<file path="src/rtl/bridge_spi_arbiter.sv">
// Two-port transaction arbiter for the bridge's shared SPI-master byte engine: round-robin grant,
// CS held per transaction, RX routing. Define ARB_TIMEOUT_EN to add the hung-grant watchdog.
`timescale 1ns/1ps
module bridge_spi_arbiter #(
  parameter int TIMEOUT_W = 10
) (
  input  logic       clk,
  input  logic       rst_n,
  input  logic       req0,
  input  logic       req1,
  input  logic       rel0,
  input  logic       rel1,
  input  logic       tx0_valid,
  input  logic       tx1_valid,
  input  logic [7:0] tx0_data,
  input  logic [7:0] tx1_data,
  output logic       tx0_ready,
  output logic       tx1_ready,
  output logic       gnt0,
  output logic       gnt1,
  output logic       m_valid,
  output logic [7:0] m_data,
  input  logic       m_ready,
  output logic       m_cs_n,
  input  logic       rx_valid,
  input  logic [7:0] rx_data,
  output logic       rx0_valid,
  output logic       rx1_valid,
  output logic       busy,
  output logic       timeout
);

  typedef enum logic [2:0] {S_IDLE, S_GRANT0, S_GRANT1, S_DRAIN, S_GAP} state_t;

  state_t     state_reg, state_next;
  logic [1:0] gnt_reg, gnt_next;
  logic       cs_n_reg, cs_n_next;
  logic       inflight_reg, inflight_next;
  logic       owner_reg, owner_next;
  logic       last_winner_reg, last_winner_next;
  logic       winner;

  logic [1:0] req_v, rel_v, tx_valid_v, tx_ready_v, rx_valid_v;
  logic [7:0] tx_data_v [2];
  logic       granted, active, cur, hs, rx_done, release_req, wdog_expired;
  logic       timeout_next;

  assign req_v        = {req1, req0};
  assign rel_v        = {rel1, rel0};
  assign tx_valid_v   = {tx1_valid, tx0_valid};
  assign tx_data_v[0] = tx0_data;
  assign tx_data_v[1] = tx1_data;

  assign granted     = (state_reg == S_GRANT0) || (state_reg == S_GRANT1);
  assign active      = granted || (state_reg == S_DRAIN);
  assign cur         = (state_reg == S_GRANT1);
  assign m_valid     = granted & tx_valid_v[cur] & ~inflight_reg;
  assign m_data      = tx_data_v[cur];
  assign hs          = m_valid & m_ready;
  assign rx_done     = rx_valid & inflight_reg;
  assign release_req = granted & (rel_v[cur] | ~req_v[cur]);

  for (genvar gi = 0; gi < 2; gi++) begin : g_port
    assign tx_ready_v[gi] = granted & (cur == (gi == 1)) & m_ready & ~inflight_reg;
    assign rx_valid_v[gi] = rx_done & active & (owner_reg == (gi == 1));
  end

  assign tx0_ready = tx_ready_v[0];
  assign tx1_ready = tx_ready_v[1];
  assign rx0_valid = rx_valid_v[0];
  assign rx1_valid = rx_valid_v[1];
  assign gnt0      = gnt_reg[0];
  assign gnt1      = gnt_reg[1];
  assign m_cs_n    = cs_n_reg;
  assign busy      = (state_reg != S_IDLE);

  // Received byte itself is routed outside the arbiter; only rx_valid is qualified here.
  logic rx_data_unused;
  assign rx_data_unused = ^rx_data;

`ifdef ARB_TIMEOUT_EN
  logic [TIMEOUT_W-1:0] wdog_reg, wdog_next;
  logic                 timeout_reg;

  always_comb begin
    wdog_next    = '0;
    wdog_expired = 1'b0;
    if (active && !(hs || rx_valid)) begin
      if (&wdog_reg) wdog_expired = 1'b1;
      else           wdog_next    = wdog_reg + 1'b1;
    end
  end

  always_ff @(posedge clk or negedge rst_n) begin
    if (!rst_n) begin
      wdog_reg    <= '0;
      timeout_reg <= 1'b0;
    end else begin
      wdog_reg    <= wdog_next;
      timeout_reg <= timeout_next;
    end
  end

  assign timeout = timeout_reg;
`else
  localparam int TIMEOUT_W_UNUSED = TIMEOUT_W;
  assign wdog_expired = 1'b0;
  assign timeout      = 1'b0;
`endif

  always_comb begin
    state_next       = state_reg;
    gnt_next         = gnt_reg;
    cs_n_next        = cs_n_reg;
    owner_next       = owner_reg;
    last_winner_next = last_winner_reg;
    timeout_next     = 1'b0;
    winner           = 1'b0;
    inflight_next    = inflight_reg;
    if (hs) begin
      inflight_next = 1'b1;
      owner_next    = cur;
    end else if (rx_done) begin
      inflight_next = 1'b0;
    end

    case (state_reg)
      S_IDLE: begin
        if (|req_v) begin
          winner           = (req_v == 2'b11) ? ~last_winner_reg : req_v[1];
          state_next       = winner ? S_GRANT1 : S_GRANT0;
          gnt_next         = winner ? 2'b10 : 2'b01;
          cs_n_next        = 1'b0;
          last_winner_next = winner;
          owner_next       = winner;
        end
      end
      S_GRANT0, S_GRANT1, S_DRAIN: begin
        if (wdog_expired) begin
          state_next    = S_GAP;
          gnt_next      = 2'b00;
          cs_n_next     = 1'b1;
          inflight_next = 1'b0;
          timeout_next  = 1'b1;
        end else if ((release_req && !inflight_next) || (state_reg == S_DRAIN && rx_done)) begin
          state_next = S_GAP;
          gnt_next   = 2'b00;
          cs_n_next  = 1'b1;
        end else if (release_req) begin
          // A byte is still on the wire: keep CS low until its RX completes.
          state_next = S_DRAIN;
        end
      end
      S_GAP: state_next = S_IDLE;
      default: begin
        state_next = S_IDLE;
        gnt_next   = 2'b00;
        cs_n_next  = 1'b1;
      end
    endcase
  end

  always_ff @(posedge clk or negedge rst_n) begin
    if (!rst_n) begin
      state_reg       <= S_IDLE;
      gnt_reg         <= 2'b00;
      cs_n_reg        <= 1'b1;
      inflight_reg    <= 1'b0;
      owner_reg       <= 1'b0;
      last_winner_reg <= 1'b1;
    end else begin
      state_reg       <= state_next;
      gnt_reg         <= gnt_next;
      cs_n_reg        <= cs_n_next;
      inflight_reg    <= inflight_next;
      owner_reg       <= owner_next;
      last_winner_reg <= last_winner_next;
    end
  end

endmodule

</file>
<file path="config.mk">
export PLATFORM = asap7
export DESIGN_NAME = bridge_spi_arbiter
export DESIGN_NICKNAME = d
export VERILOG_FILES = /design/src/rtl/bridge_spi_arbiter.sv
export SDC_FILE = /design/constraint.sdc
export NUM_CORES = 1
export LEC_CHECK = 0
export BUFFER_PORTS_ARGS = -buffer_cell BUFx4_ASAP7_75t_R
export CAP_MARGIN = 20
export CORE_ASPECT_RATIO = 0.6
export CORE_MARGIN = 2
export CORE_UTILIZATION = 39
export CORNER = WC
export DETAILED_ROUTE_END_ITERATION = 7
export PLACE_DENSITY = 0.8
export SLEW_MARGIN = 25
export SYNTH_ARGS = -nofsm -noshare
export SYNTH_HDL_FRONTEND = slang
export SYNTH_SLANG_ARGS = --single-unit
</file>
<file path="constraint.sdc">
# times in ps, capacitances in fF
create_clock -name clk -period 370 [get_ports clk]
set_input_delay 74 -clock clk [delete_from_list [all_inputs] [get_ports clk]]
set_output_delay 74 -clock clk [all_outputs]
set_load 2 [all_outputs]
</file>
==> metrics.txt, run 1 <==
fmax 2310 MHz; # diodes 0; HPWL Detailed 288 um; row count 14; Syn Inst Count 89; unrepaired setup endpoints after global routing yes; DRT iter0 DRCs 6; Seq/Total Area, Yosys 0.323; P&R area growth vs syn 77.8%; worst flop-to-flop path endpoint state_reg[0]$_DFFE_PN0P_; Routed Antenna Nets 0; Root Buffer BUFx2; GRT Residual Overflow 0; Total Wirelength 373 um; Final Skew 3.41 ps; die footprint between 80 and 90 um^2; Switching Share 0.391; Layout Nets 197; yosys warns 1; final setup vio count 23; setup slack, reg-to-reg -40 ps; Tcrit/Tclk final 1.17; Reg2Reg Depth 9; RePlAce Congestion 0.531; unique cell type count in the Yosys netlist 28; Worst EP required around 300 ps; #FFs+latches synth 9; IR drop worst, VDD 3070 uV; maxcap violations 0; Setup Crit Path Kind flop to primary output; Port Buffer Count 42; Worst Hold Margin 13.2 ps; TritonCTS Buffers 3; xor/xnor cell area share of the yosys netlist 0; Avg WL per Cell 1.96 um; max_slew headroom 0.713; synth top area cells DFFASRHQNx1, AO21x1, AND2x2; number of global-route vias before repair 1094; first-pass GRT wire length 583 um; Final Hold Fails 0; internal power 0.169 mW; Die Span X 10.7 um; worst skew pair latency 59 ps; sw power 0.108 mW; ratio of cells with drive above 1 in the final layout 0.605; Compound-Gate Fraction of Synth Area 0.294; Initial Utilization 0.420; Hold Path Class input pin to asynchronous set/reset pin; Initial DRT Pass Iterations 4; Ports 52; largest net degree at the start of global routing 10; Synth Cell Area around 11 um^2; clk slew on worst S/H paths between 20 and 30 ps; Slew Viols, Final 0; die height 8.03 um; CP Capture Type primary output; Max FO, Critical Path 8; hold buffer count at CTS 0; post-synthesis adder-cell area fraction 0; Largest register FFs 3; Final Util 0.747; RR Startpoint state_reg[1]$_DFFE_PN0P_; post-layout min period 433 ps; Vias per Instance about 6; H-Tree Depth 1; Gate power share 0.782; Synth area leader DFFASRHQNx1; Synth top area share 0.323; clk buf depth 2; pwr dens 14800 nW/um^2; status finished, violations left; main combinational cell family by area after synthesis compound AO/OA/AOI/OAI gates; Clock Sink Count 9; most frequent cells in the layout BUFx4, BUFx2, AO21x1, BUFx6f; via count 1156; Final WS setup -63.2 ps; P_leak roughly 250 nW; DRC Markers 0; GR Util All Layers 0.0537; Clock power frac 0.061; Total Power 0.277 mW; Critical Path Source Type flop; Worst-Margin Slew 91.7 ps; TritonCTS clock tree done; Simple-Gate Fraction of Synth Area 0.249; most common cell after layout, fill and taps aside BUFx4; CP Data Arrival Time between 300 and 400 ps; Post-Syn Area per Cell 0.119 um^2; sequential share of power 0.157; failing checks setup timing; Setup Total Neg Slack -1025 ps; Core ar. 25.1 um^2
==> synth_stat cells (all sizes together) <==
| cell | n |
|---|---|
| AO21 | 16 |
| AND3 | 7 |
| TIEHI | 1 |
| OA31 | 1 |
| OA21 | 2 |
| INV | 13 |
| OR4 | 1 |
| NAND2 | 2 |
| BUF | 7 |
| OA211 | 3 |
| AND2 | 10 |
| OAI21 | 2 |
| OAI22 | 1 |
| TIELO | 1 |
| AO32 | 2 |
| DFFASRHQN | 9 |
| AND5 | 1 |
| NOR2 | 4 |
| AND4 | 2 |
| OR3 | 1 |
| AOI22 | 2 |
| OR2 | 1 |
==> final cells by class <==
| class | instances | area (um^2) |
|---|---|---|
| repair buffers | 67 | 6.94 |
| fillers | 114 | 6.34 |
| multi-input cells | 59 | 6.18 |
| clock buffers | 4 | 0.292 |
| inverters | 13 | 0.685 |
| well taps | 28 | 0.816 |
| flip-flops and latches | 9 | 3.41 |
| tie cells | 10 | 0.437 |
==> power groups by stage <==
| stage | Combinational, mW | Clock (mW) | Sequential (mW) |
|---|---|---|---|
| floorplan | 0.121 | 0 | 0.0427 |
| global placement | 0.171 | 0 | 0.0451 |
| detailed placement | 0.173 | 0 | 0.0454 |
| CTS | 0.212 | 0.0163 | 0.0433 |
| global route | 0.225 | 0.0179 | 0.0439 |
| finish | 0.217 | 0.0169 | 0.0434 |
==> kinds of logic after synthesis <==
group	after synthesis
and+or+nand+nor	29
buffers and inverters	20
other	2
DFF	9
AOI/OAI and AO/OA	29
==> per-stage QoR <==
step	instances	setup slack, ps	cell area (um^2)
after floorplan	97	-3.31	10.9
after global placement	175	-25.5	16.5
after detailed placement	175	-28.6	16.5
after CTS	189	-54.0	18.6
after global routing	190	-74.1	18.8
final	190	-63.2	18.8
==> metal layers <==
layer | wire length [um] | global-route usage | share of wire
M4 | 46 | 0.0295 | 0.12
M7 | 0 | 0 | 0
M6 | 0 | 0 | 0
M5 | 35 | 0.0282 | 0.094
M3 | 169 | 0.103 | 0.45
M2 | 121 | 0.103 | 0.32
==> worst max-delay path, stage by stage, from the launching register on <==
cell,delay [ps]
DFFASRHQNx1,120
INVx1,33
OR3x2,73
AO21x1,44
BUFx6f,28
==> repair_timing <==
| action | CTS | global route |
|---|---|---|
| cloned | 1 | 0 |
| endpoints found under the setup margin | 21 | 23 |
| gates resized for setup | 36 | 1 |
| setup buffers | 9 | 2 |
| pin swaps | 18 | 3 |
==> worst max path at each step <==
stage,slack [ps],depth (start not counted),end,from
final,-63,4,m_data[2],state_reg[2]$_DFFE_PN0P_
after detailed placement,-29,5,m_data[2],state_reg[1]$_DFFE_PN0P_
after floorplan,-3,6,m_cs_n$_DFFE_PN1P_,state_reg[1]$_DFFE_PN0P_
after global routing,-74,4,m_data[2],state_reg[2]$_DFFE_PN0P_
after CTS,-54,4,m_data[2],state_reg[2]$_DFFE_PN0P_
after global placement,-25,5,m_data[2],state_reg[1]$_DFFE_PN0P_
(Power assumes the default switching activity.)
==> run 2, diff against run 1 <==
Settings changed: CELL_PAD_IN_SITES_DETAIL_PLACEMENT set to 0, CELL_PAD_IN_SITES_GLOBAL_PLACEMENT set to 1, CORE_UTILIZATION 39 to 28, REMOVE_ABC_BUFFERS set to 1.
==> metrics.txt, run 2 (synthesized netlist as in run 1, its figures left out) <==
status finished, violations left; failing checks setup timing; Setup crit start state_reg[1]$_DFFE_PN0P_; die height 8.76 um (+9.0%); Worst-Margin Slew 86.4 ps (-5.29 ps); Reg2Reg Depth 8 (-1); row count 17 (+3); Ports 52 (unchanged); via count 1122 (-2.9%); CP Data Arrival Time 476 ps (+116 ps); Setup crit end state_reg[0]$_DFFE_PN0P_; pwr dens 14700 nW/um^2 (-0.44%); TritonCTS clock tree done; P&R area growth vs syn 85.2%; Slew Viols, Final 0 (unchanged); P_leak 266 nW (+6.2%); Vias per Instance 5.70 (-6.4%); GRT Residual Overflow 0 (unchanged); worst skew pair latency 57 ps (about the same); clk buf depth 2 (unchanged); maxcap violations 0 (unchanged); Layout Nets 198 (+0.51%); IR drop worst, VDD 3080 uV (+0.34%); unrepaired setup endpoints after global routing yes; clk slew on worst S/H paths 29 ps (about the same); Final Skew 4.46 ps (+1.05 ps); Port Buffer Count 42 (unchanged); most frequent cells in the layout BUFx4, BUFx6f, BUFx2, AO21x1; Critical Path Source Type flop; TritonCTS Buffers 3 (unchanged); Final Util 0.544 (-0.203); Clock Sink Count 9 (unchanged); Worst EP required 400 ps (+104 ps); Total Power 0.288 mW (+3.7%); Setup Crit Path Kind flop to flop; Max FO, Critical Path 4 (-4); DRC Markers 0 (unchanged); RR Startpoint state_reg[1]$_DFFE_PN0P_; CP Capture Type flop; Avg WL per Cell 1.92 um (-2.3%); Worst Hold Margin 14.3 ps (+1.07 ps); RePlAce Congestion 0.506 (-4.7%); H-Tree Depth 1 (unchanged); Routed Antenna Nets 0 (unchanged); Hold Path Class input pin to asynchronous set/reset pin; Placed Cells 180 (+2.9%); Tcrit/Tclk final 1.21 (+0.0346); die footprint 104 um^2 (+21%); most common cell after layout, fill and taps aside BUFx4; Root Buffer BUFx2; Layout Cells excl Fill 197 (+3.7%); max_slew headroom 0.730 (+0.0165); fmax 2240 MHz (-2.9%); first-pass GRT wire length 572 um (-1.9%); Largest register FFs 3 (unchanged); Core ar. 35.9 um^2 (+43%); GR Util All Layers 0.0438 (-0.00985); Die Span X 11.9 um (+11%); setup slack, reg-to-reg -76 ps (-36 ps); Final Hold Fails 0 (unchanged); HPWL Detailed 289 um (+0.45%); Initial Utilization 0.294 (-0.127); number of global-route vias before repair 1116 (+2.0%); DRT iter0 DRCs 16 (+10); final setup vio count 23 (unchanged); ratio of cells with drive above 1 in the final layout 0.613 (+0.00856); pre-CTS WS -34.5 ps (-5.94 ps); Total Wirelength 378 um (+1.3%); post-layout min period 446 ps (+12.8 ps); # diodes 0 (unchanged); Final WS setup -76.0 ps (-12.8 ps); Initial DRT Pass Iterations 3 (-1); largest net degree at the start of global routing 10 (unchanged); worst flop-to-flop path endpoint state_reg[0]$_DFFE_PN0P_
[run 2: area by class of cell]
class	instances	area [um^2]
well taps	34	0.991
inverters	13	0.671
multi-input cells	59	6.46
fillers	183	16.4
clock buffers	4	0.292
repair buffers	68	7.29
tie cells	10	0.437
flip-flops and latches	9	3.41
[run 2: how the worst min path moves through the flow]
stage                     cells past startpoint                          end
after global placement                        1  last_winner_reg$_DFFE_PN1P_
after detailed placement                      1  last_winner_reg$_DFFE_PN1P_
after floorplan                               0  last_winner_reg$_DFFE_PN1P_
after global routing                          1     state_reg[0]$_DFFE_PN0P_
final                                         1  last_winner_reg$_DFFE_PN1P_
after CTS                                     1  last_winner_reg$_DFFE_PN1P_
[run 2: layer usage]
metal / wire length (um) / vias up / track usage
M5: 53 / 0 / 0.0346
M3: 173 / 94 / 0.0825
M1: - / 441 / -
M4: 42 / 48 / 0.0222
M7: 0 / - / 0
M6: 0 / 0 / 0
M2: 108 / 539 / 0.0775
[run 2: through the flow]
step | setup TNS [ps] | area (um^2)
after floorplan | -63.9 | 10.2
after global placement | -300 | 16.6
after detailed placement | -350 | 16.6
after CTS | -1156 | 18.9
after global routing | -1536 | 19.6
final | -1347 | 19.6
[run 2: report_power, final]
| part | internal (mW) | switching [mW] |
|---|---|---|
| clock network | 0.00849 | 0.00786 |
| registers | 0.0368 | 0.00742 |
| logic | 0.131 | 0.0960 |
[run 2: worst max-delay path: stages, from the launching register on]
cell and delay, ps:
DFFASRHQNx1 123, BUFx3 46, BUFx2 30, BUFx6f 27
AND3x4 42, BUFx3 27, BUFx2 30, AO32x2 65
AOI22x1 26
[run 2: repair_timing]
item,CTS,global route
setup buffers,8,4
cloned,1,0
hold buffers,0,0
pin swaps,24,11
setup endpoints to repair,21,23
resized for setup,40,11
==> run 3, diff against run 2 <==
Settings changed: SKIP_LAST_GASP set to 1.
==> metrics.txt, run 3 (synthesized netlist as in run 1, its figures left out) <==
Core ar. 35.9 um^2 (unchanged); largest net degree at the start of global routing 10 (unchanged); RR Startpoint state_reg[1]$_DFFE_PN0P_; Max FO, Critical Path 4 (unchanged); Buf+Inv Stages, Crit Path 5 (unchanged); most common cell after layout, fill and taps aside BUFx4; worst-path cell chain BUFx3 -> BUFx2 -> BUFx6f -> AND3x4 -> BUFx3 -> BUFx2 -> AO32x2 -> AOI22x1; Placed Cells 180 (unchanged); clk buf depth 2 (unchanged); CP Data Arrival Time 477 ps (about the same); Total Power 0.287 mW (about the same); Worst-Margin Slew 87.3 ps (+0.895 ps); failing checks setup timing; post-layout min period 447 ps (+1.17 ps); Final Util 0.544 (unchanged); IR drop worst, VDD 3230 uV (+5.0%); Setup Crit Path Kind flop to flop; Routed Antenna Nets 0 (unchanged); P&R area growth vs syn 85.2% (unchanged); Total Wirelength 377 um (-0.26%); Worst EP required 400 ps (about the same); Final Skew 4.48 ps (+0.0193 ps); hold buffer count at CTS 0 (unchanged); final-layout fill cell count 184 (+0.55%); ratio of cells with drive above 1 in the final layout 0.613 (unchanged); Layout Nets 198 (unchanged); grt M4 use 0.0222 (unchanged); grt M3 use 0.0843 (+0.00177); Initial Utilization 0.294 (unchanged); Clock Sink Count 9 (unchanged); Setup Total Neg Slack -1375 ps (-27.6 ps); CP Capture Type flop; unrepaired setup endpoints after global routing yes; row count 17 (unchanged); Root Buffer BUFx2; die height 8.76 um (unchanged); pre-CTS WS -34.5 ps (unchanged); Vias per Instance 5.85 (+2.7%); DP Area 16.6 um^2 (unchanged); Worst Hold Margin 14.5 ps (+0.189 ps); Final Hold Fails 0 (unchanged); Port Buffer Count 42 (unchanged); H-Tree Depth 1 (unchanged); number of global-route vias before repair 1126 (+0.90%); pwr dens 14700 nW/um^2 (about the same); DRT iter0 DRCs 12 (-4); Initial DRT Pass Iterations 2 (-1); GRT M2 Usage 0.0785 (+0.00102); DRC Markers 0 (unchanged); Final WS setup -77.2 ps (-1.17 ps); area of the multi-input gates 6.46 um^2 (unchanged); most frequent cells in the layout BUFx4, BUFx6f, BUFx2, AO21x1; RePlAce Congestion 0.506 (unchanged); first-pass GRT wire length 584 um (+2.1%); Final Cell Area 19.6 um^2 (unchanged); P_leak 266 nW (unchanged); GRT Residual Overflow 0 (unchanged); Die Span X 11.9 um (unchanged); TritonCTS clock tree done; Critical Path Source Type flop; max_slew headroom 0.727 (-0.00280); HPWL Detailed 289 um (unchanged); maxcap violations 0 (unchanged); storage element area 3.41 um^2 (unchanged); Hold Path Class input pin to asynchronous set/reset pin; die footprint 104 um^2 (unchanged); Top delay family on crit path buffers and inverters; status finished, violations left; worst skew pair latency 58 ps (about the same); final setup vio count 23 (unchanged); Ports 52 (unchanged); busiest grt layer M3; Avg WL per Cell 1.91 um (-0.26%); Tcrit/Tclk final 1.21 (+0.00317); GR Util All Layers 0.0444 (+0.000607); Slew Viols, Final 0 (unchanged); Setup crit start state_reg[1]$_DFFE_PN0P_; Critical Path Max Stage Delay 124 ps (about the same); clk slew on worst S/H paths 29 ps (about the same); Worst path slowest cell DFFASRHQNx1; Largest register FFs 3 (unchanged); # diodes 0 (unchanged); TritonCTS Buffers 3 (unchanged); Layout Cells excl Fill 197 (unchanged); fmax 2240 MHz (-0.26%); via count 1152 (+2.7%)
## run 3: cell counts in the layout (fill, tap and decap cells not counted)
No cell type changed its count.
## run 3: per-layer routing
layer | vias to the layer above | share of wire | wire, um
M1 | 441 | - | -
M6 | 0 | 0 | 0
M2 | 575 | 0.29 | 109
M4 | 46 | 0.11 | 40
M3 | 90 | 0.46 | 173
M5 | 0 | 0.14 | 54
M7 | - | 0 | 0
## run 3: what timing repair did
item                                   in CTS  in global routing
pin swaps                                  23                 12
endpoints found under the hold margin       0                  0
gates resized for setup                    39                 12
setup buffers                               8                  4
cloned                                      1                  0
setup endpoints to repair                  21                 23
## run 3: worst reg2reg max path, stage by stage, from the launching register on
cell	delay, ps
DFFASRHQNx1	124
BUFx3	47
BUFx2	30
BUFx6f	27
AND3x4	43
BUFx3	27
BUFx2	30
AO32x2	65
AOI22x1	27
## run 3: layout make-up
class / count / share of cell area
multi-input cells: 59 / 0.330
clock buffers: 4 / 0.0149
flip-flops and latches: 9 / 0.174
tie cells: 10 / 0.0224
repair buffers: 68 / 0.373
inverters: 13 / 0.0343
well taps: 34 / 0.0507
## run 3: where the power goes
part | total, mW | leakage (nW) | internal, mW | switching [mW]
Combinational | 0.227 | 242 | 0.131 | 0.0957
Sequential | 0.0442 | 20.4 | 0.0368 | 0.00741
Clock | 0.0164 | 3.77 | 0.00849 | 0.00787
## run 3: path summary, 6_finish.rpt
| path | endpoint | slack, ps | cells after the start |
|---|---|---|---|
| worst max-delay path | state_reg[0]$_DFFE_PN0P_ | -77 | 8 |
| worst min-delay path | last_winner_reg$_DFFE_PN1P_ | 14 | 1 |
| worst max register to register | state_reg[0]$_DFFE_PN0P_ | -77 | 8 |
| worst min register to register | gnt_reg[1]$_DFFE_PN0P_ | 102 | 2 |
| max in group asynchronous | m_cs_n$_DFFE_PN1P_ | 320 | 1 |
| min in group clk | state_reg[0]$_DFFE_PN0P_ | 78 | 3 |
